**src/rtl/cc_matrix_serial_tx.sv**
```systemverilog
// Parallel-to-serial transmitter for a MAX7219-style 3-wire link (SCLK/SDATA/LOAD).
// Sends one DATAWIDTH word MSB-first per accepted active-low start request.
module cc_matrix_serial_tx #(
  parameter int unsigned CC_SERIALTX_DATAWIDTH = 16,
  parameter int unsigned CC_SERIALTX_CLKDIV    = 4
) (
  input  logic                             CC_SERIALTX_CLOCK_50,
  input  logic                             CC_SERIALTX_RESET_InHigh,
  input  logic [CC_SERIALTX_DATAWIDTH-1:0] CC_SERIALTX_data_InBUS,
  input  logic                             CC_SERIALTX_start_InLow,
  output logic                             CC_SERIALTX_ready_Out,
  output logic                             CC_SERIALTX_done_Out,
  output logic                             CC_SERIALTX_sclk_Out,
  output logic                             CC_SERIALTX_sdata_Out,
  output logic                             CC_SERIALTX_load_Out
);

  localparam int unsigned DW    = CC_SERIALTX_DATAWIDTH;
  localparam int unsigned CD    = CC_SERIALTX_CLKDIV;
  localparam int unsigned DIV_W = $clog2(CD + 1);
  localparam int unsigned BIT_W = $clog2(DW + 1);

  typedef enum logic [1:0] {
    IDLE       = 2'd0,
    SHIFT_LOW  = 2'd1,
    SHIFT_HIGH = 2'd2,
    LATCH      = 2'd3
  } state_t;

  state_t           state_q;
  logic [DIV_W-1:0] div_q;
  logic [BIT_W-1:0] bit_q;
  logic [DW-1:0]    shift_q;
  logic             ready_q;
  logic             done_q;
  logic             sclk_q;
  logic             sdata_q;
  logic             load_q;

  logic div_end;
  assign div_end = (div_q == DIV_W'(CD - 1));

  // Frame sequencer; every output is a register updated alongside the state.
  always_ff @(posedge CC_SERIALTX_CLOCK_50 or posedge CC_SERIALTX_RESET_InHigh) begin
    if (CC_SERIALTX_RESET_InHigh) begin
      state_q <= IDLE;
      div_q   <= '0;
      bit_q   <= '0;
      shift_q <= '0;
      ready_q <= 1'b1;
      done_q  <= 1'b0;
      sclk_q  <= 1'b0;
      sdata_q <= 1'b0;
      load_q  <= 1'b1;
    end else begin
      done_q <= 1'b0;
      case (state_q)
        IDLE: begin
          ready_q <= 1'b1;
          load_q  <= 1'b1;
          sclk_q  <= 1'b0;
          div_q   <= '0;
          bit_q   <= '0;
          if (!CC_SERIALTX_start_InLow) begin
            shift_q <= CC_SERIALTX_data_InBUS;
            sdata_q <= CC_SERIALTX_data_InBUS[DW-1];
            load_q  <= 1'b0;
            ready_q <= 1'b0;
            state_q <= SHIFT_LOW;
          end
        end
        SHIFT_LOW: begin
          ready_q <= 1'b0;
          if (div_end) begin
            div_q   <= '0;
            sclk_q  <= 1'b1;
            state_q <= SHIFT_HIGH;
          end else begin
            div_q <= div_q + DIV_W'(1);
          end
        end
        SHIFT_HIGH: begin
          if (div_end) begin
            div_q   <= '0;
            sclk_q  <= 1'b0;
            shift_q <= shift_q << 1;
            bit_q   <= bit_q + BIT_W'(1);
            if (bit_q == BIT_W'(DW - 1)) begin
              load_q  <= 1'b1;
              sdata_q <= 1'b0;
              state_q <= LATCH;
            end else begin
              // Next bit appears only on SHIFT_LOW entry for full setup before the rise.
              sdata_q <= shift_q[DW-2];
              state_q <= SHIFT_LOW;
            end
          end else begin
            div_q <= div_q + DIV_W'(1);
          end
        end
        LATCH: begin
          if (div_end) begin
            div_q   <= '0;
            bit_q   <= '0;
            done_q  <= 1'b1;
            ready_q <= 1'b1;
            // A held start chains the next frame straight out of the latch window.
            if (!CC_SERIALTX_start_InLow) begin
              shift_q <= CC_SERIALTX_data_InBUS;
              sdata_q <= CC_SERIALTX_data_InBUS[DW-1];
              load_q  <= 1'b0;
              state_q <= SHIFT_LOW;
            end else begin
              state_q <= IDLE;
            end
          end else begin
            div_q <= div_q + DIV_W'(1);
          end
        end
        default: state_q <= IDLE;
      endcase
    end
  end

  assign CC_SERIALTX_ready_Out = ready_q;
  assign CC_SERIALTX_done_Out  = done_q;
  assign CC_SERIALTX_sclk_Out  = sclk_q;
  assign CC_SERIALTX_sdata_Out = sdata_q;
  assign CC_SERIALTX_load_Out  = load_q;

endmodule
```
**config.mk**
```make
export PLATFORM = ihp-sg13g2
export DESIGN_NAME = cc_matrix_serial_tx
export DESIGN_NICKNAME = d
export VERILOG_FILES = /design/src/rtl/cc_matrix_serial_tx.sv
export SDC_FILE = /design/constraint.sdc
export NUM_CORES = 1
export LEC_CHECK = 0
export CAP_MARGIN = 15
export CORE_ASPECT_RATIO = 0.9
export CORE_MARGIN = 22
export CORE_UTILIZATION = 55
export DETAILED_ROUTE_END_ITERATION = 10
export DONT_BUFFER_PORTS = 1
export PLACE_DENSITY = 0.73
export SLEW_MARGIN = 15
export SYNTH_ARGS = -nofsm -noshare
export SYNTH_HDL_FRONTEND = slang
export SYNTH_SLANG_ARGS = --single-unit
```
**constraint.sdc**
```tcl
create_clock -name CC_SERIALTX_CLOCK_50 -period 0.95 [get_ports CC_SERIALTX_CLOCK_50]
set_input_delay 0.19 -clock CC_SERIALTX_CLOCK_50 [delete_from_list [all_inputs] [get_ports CC_SERIALTX_CLOCK_50]]
set_output_delay 0.19 -clock CC_SERIALTX_CLOCK_50 [all_outputs]
set_load 0.02 [all_outputs]
```
==> impl_metrics.csv, run 1 <==
group,metric,value,unit
clock_network,cts_buffer_depth,2,
global_routing,antenna_found_initial,0,
critical_path,cp.arrival,1.08,ns
die,die-area,13400,um^2
placed_design,dp_hpwl,3500,um
yosys,post-synth-top-area-fraction,51.7,%
global_routing,grt_max_degree,9,
finish,fin_cells,187,
timing,finClkSkew,0.00427,ns
routing,vias,1169,
placed_design,io_buffers,0,
global_routing,overflow,0,
die,coreArea,4840,um^2
yosys,yosys_warnings,1,
routing,wl_per_cell,25.9,um
critical_path,cp.required,1.04,ns
timing,rsz0062_at_grt,"yes",
clock_network,cts.sink_count,30,
timing,drv_slew,0,
global_routing,grt_pass1_wl,7370,um
timing,max_freq,1010,MHz
finish,final_nets,206,
yosys,syn-cell-area,2840,um^2
routing,via_per_inst,6.25,
critical_path,cp-end-kind,"register",
timing,period_needed,0.988,ns
critical_path,path_cells,"nand3b_1 -> nor2_2 -> a22oi_1 -> buf_2 -> buf_8 -> mux2_1",
routing,ant_nets,0,
yosys,ys_types,24,
pwr,pwr_density_cell,1460,nW/um^2
hold_path,hp-class,"input port to register",
yosys,yosys.area.top_type,"dfrbpq_1",
timing,setup_viol,17,
yosys,synth_area_leaders,"dfrbpq_1, mux2_1, o21ai_1",
pwr,leakagePower,119,nW
finish,fin_util,69.4,%
finish,drive_above_1_share,22.5,%
placed_design,place_inst,165,
die,std_cell_rows,17,
die,die_w,120,um
clock_network,worstSkewPairLatency,0.21,ns
yosys,synthXorXnorAreaFrac,0.510,%
yosys,syn-num-nets,158,
routing,firstDrtPassIters,4,
timing,drv_fanout,0,
die,initial_core_util,58.7,%
routing,drt-initial-drc-count,44,
status,failed_checks,"setup timing",
yosys,ys_ff_latch,30,
global_routing,globalRouteTotalUtil,5.09,%
placed_design,place_congestion,0.499,
clock_network,numCtsBuffers,9,
critical_path,worstPathMaxFanout,8,
clock_network,htree_num_levels,3,
global_routing,grt_pass1_vias,1210,
timing,relSlewSlack,91.9,%
routing,wl_metal4,70,um
timing,worstMarginPinSlew,0.203,ns
timing,hold_ws,0.0653,ns
critical_path,cpMaxStageDelayCell,"dfrbpq_2",
yosys,synth-simple-area-share,10.8,%
timing,period_share,104,%
routing,wirelength_metal2,2720,um
timing,setup_ws,-0.0375,ns
die,n_tap_cell,0,
die,die_h,112,um
yosys,yosysSeqAreaShare,51.7,%
critical_path,crit_type,"register to register",
pwr,p_total,4.91,mW
yosys,synth_compound_area_share,9.50,%
clock_network,cts_tree,"built",
yosys,avgSynthCellArea,20.5,um^2
timing,final_hold_viol_count,0,
critical_path,slowest_delay,0.19,ns
routing,wl_metal3,2050,um
finish,num_antenna_cells,0,
finish,area_growth_syn_to_layout,18.2,%
routing,totalWireLength,4850,um
flow_run,cap_violations,0,
die,io_pins,24,
pwr,peakVddDrop,9850,uV
yosys,syn-instance-count,139,
status,run_status,"finished, violations left",
routing,drc,0,
clock_network,path_clk_slew,0.04,ns
critical_path,cp-start-kind,"register",
yosys,muxShareOfSynthArea,19.1,%
clock_network,cts_root_buffer,"buf_4",
yosys,synth_comb_area_leader,"multiplexers",
==> registers in the layout, summed over array words and instances, names as in the netlist <==
signal                 flops
CC_SERIALTX_done_Out       1
CC_SERIALTX_load_Out       1
CC_SERIALTX_ready_Out      1
CC_SERIALTX_sclk_Out       1
CC_SERIALTX_sdata_Out      1
bit_q                      5
div_q                      3
shift_q                   15
state_q                    2
==> synth_stat cells <==
| cell | number |
|---|---|
| a21oi_1 | 8 |
| a22oi_1 | 4 |
| and2_1 | 3 |
| inv_2 | 1 |
| nand3_1 | 2 |
| mux2_1 | 30 |
| nand2b_2 | 1 |
| nand3b_1 | 1 |
| inv_1 | 8 |
| nand2_1 | 8 |
| o21ai_1 | 11 |
| nor4_1 | 5 |
| buf_4 | 3 |
| nor3_1 | 5 |
| buf_1 | 1 |
| buf_8 | 2 |
| xnor2_1 | 1 |
| nor2_2 | 2 |
| buf_16 | 2 |
| nand4_1 | 1 |
| nor2_1 | 6 |
| dfrbpq_1 | 30 |
| a221oi_1 | 2 |
| a21o_1 | 2 |
==> placed cells by master (no fill, tap or decap), drive strengths merged <==
master and count:
nand2 8, nand3b 1, a22oi 4, a21oi 8, mux2 30, a21o 2
a221oi 2, nor4 5, buf 54, xnor2 1, nor3 5, o21ai 11
inv 11, and2 3, dfrbpq 30, nand4 1, nand2b 1, nand3 2
nor2 8
==> per-layer routing <==
layer   GRT usage, %  vias to the layer above  share of wire [%]
Metal4             0                        0                1.4
Metal5             0                        -                  0
Metal1             -                      613                  -
Metal3          7.72                       21                 42
Metal2          13.3                      535                 56
==> what timing repair did <==
action / CTS / global route
endpoints found under the hold margin: 0 / 0
setup endpoints to repair: 21 / 26
hold buffers: 0 / 0
resized for setup: 6 / 18
cloned: 0 / 0
pin swaps: 3 / 14
setup buffers: 7 / 4
==> cell families after synthesis <==
group	count (synthesis)
muxes	30
and+or+nand+nor	34
AOI/OAI and AO/OA	27
xor gates and xnor gates	1
DFF	30
buffers and inverters	17
==> power by group <==
group | switching, mW | total [mW] | internal [mW]
Clock | 0.295 | 0.647 | 0.352
Sequential | 0.228 | 2.66 | 2.43
Combinational | 0.685 | 1.60 | 0.916
==> final timing paths <==
kind	start	end	slack (ns)	depth (start not counted)
max	div_q[2]$_DFF_PP0_	shift_q[6]$_DFFE_PP0P_	-0.04	6
min	CC_SERIALTX_start_InLow	CC_SERIALTX_ready_Out$_DFFE_PP1P_	0.07	1
max reg2reg	div_q[2]$_DFF_PP0_	shift_q[6]$_DFFE_PP0P_	-0.04	6
min reg2reg	CC_SERIALTX_ready_Out$_DFFE_PP1P_	CC_SERIALTX_ready_Out$_DFFE_PP1P_	0.31	2
max in group asynchronous	CC_SERIALTX_RESET_InHigh	shift_q[12]$_DFFE_PP0P_	0.46	2
min in group asynchronous	CC_SERIALTX_RESET_InHigh	CC_SERIALTX_sdata_Out$_DFFE_PP0P_	0.26	1
==> stage by stage <==
stage | area (um^2) | setup TNS [ns] | setup WS, ns
2_1_floorplan | 2840 | 0 | 0.0247
3_3_place_gp | 2980 | 0 | 0.0184
3_5_place_dp | 2980 | -0.482 | -0.0400
4_1_cts | 3220 | -0.172 | -0.0240
5_1_grt | 3360 | -1.18 | -0.0777
6_report | 3360 | -0.445 | -0.0375
==> worst max-delay path: cells and delay by family, from the launching register on <==
kind / cells / cell delay (ns)
mux: 1 / 0.14
compound gates: 1 / 0.08
buf+inv: 2 / 0.21
flops: 1 / 0.19
simple gates: 2 / 0.26
==> area by class of cell <==
type | count | area, um^2
Fill cell | 206 | 1480
Timing Repair Buffer | 45 | 501
Clock buffer | 9 | 131
Multi-Input combinational cell | 92 | 1190
Inverter | 9 | 50.8
Sequential cell | 30 | 1480
Clock inverter | 2 | 10.9
Power figures use the tool's default switching activity.
==> run 2: changes to the inputs <==
- TNS_END_PERCENT: not set -> 5
==> impl_metrics.csv, run 2 (synthesized netlist as in run 1, its figures left out) <==
group,metric,value,unit
status,run_status,"finished, violations left",
status,failed_checks,"setup timing",
clock_network,worstSkewPairLatency,0.21,ns
pwr,peakVddDrop,5630,uV
clock_network,numCtsBuffers,9,
critical_path,cp.required,1.04,ns
finish,num-fill-cells,221,
routing,vias,1156,
global_routing,grt_max_degree,9,
hold_path,whs_path_depth,1,
routing,wl_metal3,2000,um
timing,drv_slew,0,
routing,firstDrtPassIters,4,
critical_path,critPathBufInv,2,
finish,multi_input_area,1170,um^2
routing,ant_nets,0,
finish,layout_common_cells,"mux2_1, buf_1, dfrbpq_1",
timing,period_share,104,%
clock_network,cts_tree,"built",
pwr,leakagePower,122,nW
global_routing,antenna_found_initial,0,
placed_design,placed_area,2980,um^2
finish,area_growth_syn_to_layout,14.0,%
finish,top_register,"shift_q",
finish,largest_reg_flops,15,
routing,wl_per_cell,25.7,um
die,die_h,112,um
routing,wirelength_metal2,2640,um
routing,wl_metal4,77,um
critical_path,cp-end-kind,"register",
pwr,pwr_density_cell,1460,nW/um^2
clock_network,htree_num_levels,3,
routing,via_per_inst,6.32,
critical_path,cp-start-kind,"register",
die,n_tap_cell,0,
critical_path,slowest_delay,0.19,ns
timing,finClkSkew,0.00291,ns
die,die-area,13400,um^2
critical_path,cpMaxStageDelayCell,"dfrbpq_2",
finish,num_antenna_cells,0,
critical_path,worstPathMaxFanout,8,
clock_network,cts.sink_count,30,
critical_path,path_cells,"nand3b_1 -> nor2_2 -> a22oi_1 -> buf_2 -> buf_8 -> mux2_1",
global_routing,grt_pass1_wl,7360,um
timing,setup_ws,-0.0416,ns
die,io_pins,24,
placed_design,io_buffers,0,
finish,seqCellArea,1480,um^2
routing,drt-initial-drc-count,79,
timing,setup_viol,16,
clock_network,cts_root_buffer,"buf_4",
finish,drive_above_1_share,19.1,%
die,die_w,120,um
placed_design,place_inst,165,
timing,worstMarginPinSlew,0.214,ns
finish,final_nets,202,
timing,final_hold_viol_count,0,
routing,drc,0,
critical_path,cp.arrival,1.08,ns
die,initial_core_util,58.7,%
finish,layout_commonest_cell,"mux2_1",
finish,fin_cells,183,
global_routing,overflow,0,
hold_path,hp-class,"input port to register",
timing,drv_fanout,0,
timing,period_needed,0.992,ns
finish,largest_registers,"shift_q x15, bit_q x5, div_q x3",
critical_path,crit_type,"register to register",
placed_design,place_congestion,0.499,
finish,final_area,3240,um^2
timing,hold_ws,0.0617,ns
clock_network,path_clk_slew,0.04,ns
flow_run,cap_violations,0,
critical_path,crit_cells,6,
critical_path,path_delay_family,"simple AND/OR/NAND/NOR gates",
routing,totalWireLength,4710,um
die,std_cell_rows,17,
placed_design,dp_hpwl,3500,um
global_routing,globalRouteTotalUtil,5.07,%
global_routing,grt_pass1_vias,1208,
timing,rsz0062_at_grt,"yes",
critical_path,reg2regPathDepth,6,
die,coreArea,4840,um^2
timing,relSlewSlack,91.5,%
timing,max_freq,1010,MHz
clock_network,cts_buffer_depth,2,
run 2: what timing repair did:
item | CTS | global route
hold buffers | 0 | 0
setup buffers | 5 | 2
resized for setup | 7 | 6
setup endpoints to repair | 21 | 25
pin swaps | 3 | 6
run 2: per-layer routing:
metal	track usage, %	share of wire, %
Metal3	7.67	42
Metal4	0	1.6
Metal2	13.3	56
Metal5	0	0.021
run 2: stage by stage:
| stage | setup TNS [ns] | utilization (%) | worst slack [ns] | power [mW] |
|---|---|---|---|---|
| 2_1_floorplan | 0 | - | 0.0247 | 3.67 |
| 3_3_place_gp | 0 | 61.6 | 0.0184 | 3.90 |
| 3_5_place_dp | -0.482 | 61.6 | -0.0400 | 3.98 |
| 4_1_cts | -0.172 | 66.2 | -0.0240 | 4.69 |
| 5_1_grt | -1.12 | 67.0 | -0.0774 | 4.95 |
| 6_report | -0.483 | 67.0 | -0.0416 | 4.73 |
run 2: final timing paths:
path                                                   start                           endpoint  slack, ns
setup / recovery                          div_q[2]$_DFF_PP0_             shift_q[6]$_DFFE_PP0P_      -0.04
hold / removal                       CC_SERIALTX_start_InLow  CC_SERIALTX_ready_Out$_DFFE_PP1P_       0.06
setup reg to reg                          div_q[2]$_DFF_PP0_             shift_q[6]$_DFFE_PP0P_      -0.04
hold reg to reg            CC_SERIALTX_ready_Out$_DFFE_PP1P_  CC_SERIALTX_ready_Out$_DFFE_PP1P_       0.31
max in group asynchronous           CC_SERIALTX_RESET_InHigh            shift_q[13]$_DFFE_PP0P_       0.46
min in group asynchronous           CC_SERIALTX_RESET_InHigh             shift_q[0]$_DFFE_PP0P_       0.26
run 2: power breakdown:
group          switching, mW  internal, mW  total, mW
combinational          0.638         0.786       1.42
clock                  0.293         0.352      0.645
sequential             0.231          2.43       2.66
total                   1.16          3.57       4.73
run 2: area by class of cell:
class / instances / area share (%)
flip-flops and latches: 30 / 45.6
multi-input cells: 92 / 36.1
repair buffers: 41 / 12.4
clock buffers: 9 / 4.03
inverters: 9 / 1.57
clock inverters: 2 / 0.336
==> run 3: changes to the inputs <==
- BUFFER_PORTS_ARGS: not set -> -buffer_cell sg13g2_buf_2
- CORE_UTILIZATION: 55 -> 51
- DONT_BUFFER_PORTS: 1 -> not set
- PLACE_DENSITY: 0.73 -> 0.74
==> impl_metrics.csv, run 3 (synthesized netlist as in run 1, its figures left out) <==
group,metric,value,unit
status,run_status,"finished, violations left",
status,failed_checks,"setup timing",
clock_network,cts_tree,"built",
pwr,peakVddDrop,9440,uV
routing,drt-initial-drc-count,56,
placed_design,pre_cts_slack,-0.0526,ns
timing,setup_viol,11,
clock_network,numCtsBuffers,9,
critical_path,cp-start-kind,"register",
global_routing,grt_max_degree,9,
timing,drv_fanout,0,
routing,drc,0,
placed_design,placed_area,3180,um^2
finish,num-fill-cells,253,
timing,period_share,104,%
timing,fin_setup_tns,-0.329,ns
finish,final_nets,218,
timing,worstMarginPinSlew,0.264,ns
routing,wl_per_cell,23.5,um
timing,hold_ws,0.232,ns
critical_path,cp-end-kind,"register",
routing,via_per_inst,5.94,
critical_path,cp.arrival,1.09,ns
global_routing,grt_pass1_wl,7420,um
finish,top_register,"shift_q",
critical_path,rrSetupSlack,-0.04,ns
pwr,leakagePower,143,nW
clock_network,worstSkewPairLatency,0.22,ns
routing,vias,1182,
clock_network,cts_root_buffer,"buf_4",
finish,final_area,3470,um^2
timing,relSlewSlack,89.5,%
finish,drive_above_1_share,28.6,%
finish,area_growth_syn_to_layout,21.8,%
global_routing,overflow,0,
timing,setup_ws,-0.0358,ns
routing,totalWireLength,4680,um
global_routing,antenna_found_initial,0,
finish,largest_registers,"shift_q x15, bit_q x5, div_q x3",
critical_path,r2r-end,"shift_q[3]$_DFFE_PP0P_",
finish,multi_input_area,1160,um^2
hold_path,hp-class,"input port to register",
placed_design,dp_hpwl,3530,um
finish,largest_reg_flops,15,
hold_path,min_to,"shift_q[0]$_DFFE_PP0P_",
critical_path,cp.required,1.05,ns
die,initial_core_util,53.4,%
finish,layout_commonest_cell,"mux2_1",
finish,layout_common_cells,"mux2_1, dfrbpq_1, buf_2",
critical_path,reg2regPathDepth,6,
timing,finClkSkew,0.00614,ns
finish,fin_util,65.1,%
timing,period_needed,0.986,ns
die,coreArea,5320,um^2
clock_network,cts.sink_count,30,
clock_network,htree_num_levels,3,
clock_network,hold_buffers,0,
timing,drv_slew,0,
global_routing,grt_pass1_vias,1248,
flow_run,cap_violations,0,
critical_path,worstPathMaxFanout,8,
timing,final_hold_viol_count,0,
clock_network,cts_buffer_depth,2,
timing,rsz0062_at_grt,"yes",
die,die_h,115,um
die,io_pins,24,
placed_design,place_congestion,0.498,
global_routing,globalRouteTotalUtil,4.90,%
die,n_tap_cell,0,
finish,seqCellArea,1480,um^2
timing,max_freq,1010,MHz
die,die-area,14100,um^2
pwr,pwr_density_cell,1380,nW/um^2
die,std_cell_rows,18,
clock_network,path_clk_slew,0.04,ns
hold_path,min-delay-start,"CC_SERIALTX_data_InBUS[0]",
critical_path,r2r_start,"div_q[2]$_DFF_PP0_",
critical_path,crit_type,"register to register",
hold_path,whs_path_depth,3,
routing,ant_nets,0,
placed_design,io_buffers,23,
routing,firstDrtPassIters,4,
die,die_w,123,um
finish,num_antenna_cells,0,
## run 3: cell types whose count changed in the layout (fill, tap and decap cells not counted)
cell | before | now
buf_2 | 8 | 26
buf_8 | 5 | 6
nor3_2 | 2 | 1
buf_16 | 0 | 1
dfrbpq_2 | 4 | 3
buf_1 | 27 | 19
dfrbpq_1 | 26 | 27
nor3_1 | 3 | 4
buf_4 | 10 | 14
## run 3: final cells by class
cell class / count / area share, %
inverter: 9 / 1.47
multi-input combinational: 92 / 33.6
clock buffer: 9 / 3.77
sequential: 30 / 42.6
clock inverter: 2 / 0.314
timing repair buffer: 57 / 18.3
## run 3: worst max-delay path by stage
stage                       startpoint                           endpoint
2_1_floorplan   state_q[0]$_DFFE_PP0P_  CC_SERIALTX_sdata_Out$_DFFE_PP0P_
3_3_place_gp   CC_SERIALTX_start_InLow             shift_q[3]$_DFFE_PP0P_
3_5_place_dp        div_q[2]$_DFF_PP0_             shift_q[3]$_DFFE_PP0P_
4_1_cts             div_q[2]$_DFF_PP0_               bit_q[2]$_DFFE_PP0P_
5_1_grt             div_q[2]$_DFF_PP0_             shift_q[3]$_DFFE_PP0P_
6_report            div_q[2]$_DFF_PP0_             shift_q[3]$_DFFE_PP0P_
## run 3: power breakdown
| part | total (mW) | switching (mW) | internal (mW) |
|---|---|---|---|
| Combinational | 1.51 | 0.657 | 0.853 |
| Clock | 0.642 | 0.291 | 0.352 |
| Sequential | 2.62 | 0.190 | 2.43 |
| Total | 4.77 | 1.14 | 3.63 |
## run 3: worst max-delay path, stage by stage, from the launching register on
cell	delay, ns
dfrbpq_1	0.18
nand3b_1	0.17
nor2_2	0.10
a22oi_1	0.10
buf_4	0.12
buf_16	0.08
mux2_1	0.12
## run 3: layer usage
layer   wire, um  track usage (%)  up-vias  share of wire [%]
Metal2      2610             13.3      522                 56
Metal3      2000             7.30       16                 43
Metal1         -                -      644                  -
Metal5         0                0        -                  0
Metal4        65                0        0                1.4
## run 3: what timing repair did
action                                 in CTS  in global routing
endpoints found under the hold margin       0                  0
setup buffers                               2                  0
pin swaps                                   2                  3
gates resized for setup                     7                 10
setup endpoints to repair                  18                 25
## run 3: metrics by stage
step | cells | power [mW]
final | 199 | 4.77
after global routing | 199 | 5.01
after CTS | 199 | 4.71
after detailed placement | 186 | 3.97
after global placement | 186 | 3.91
after floorplan | 139 | 3.67
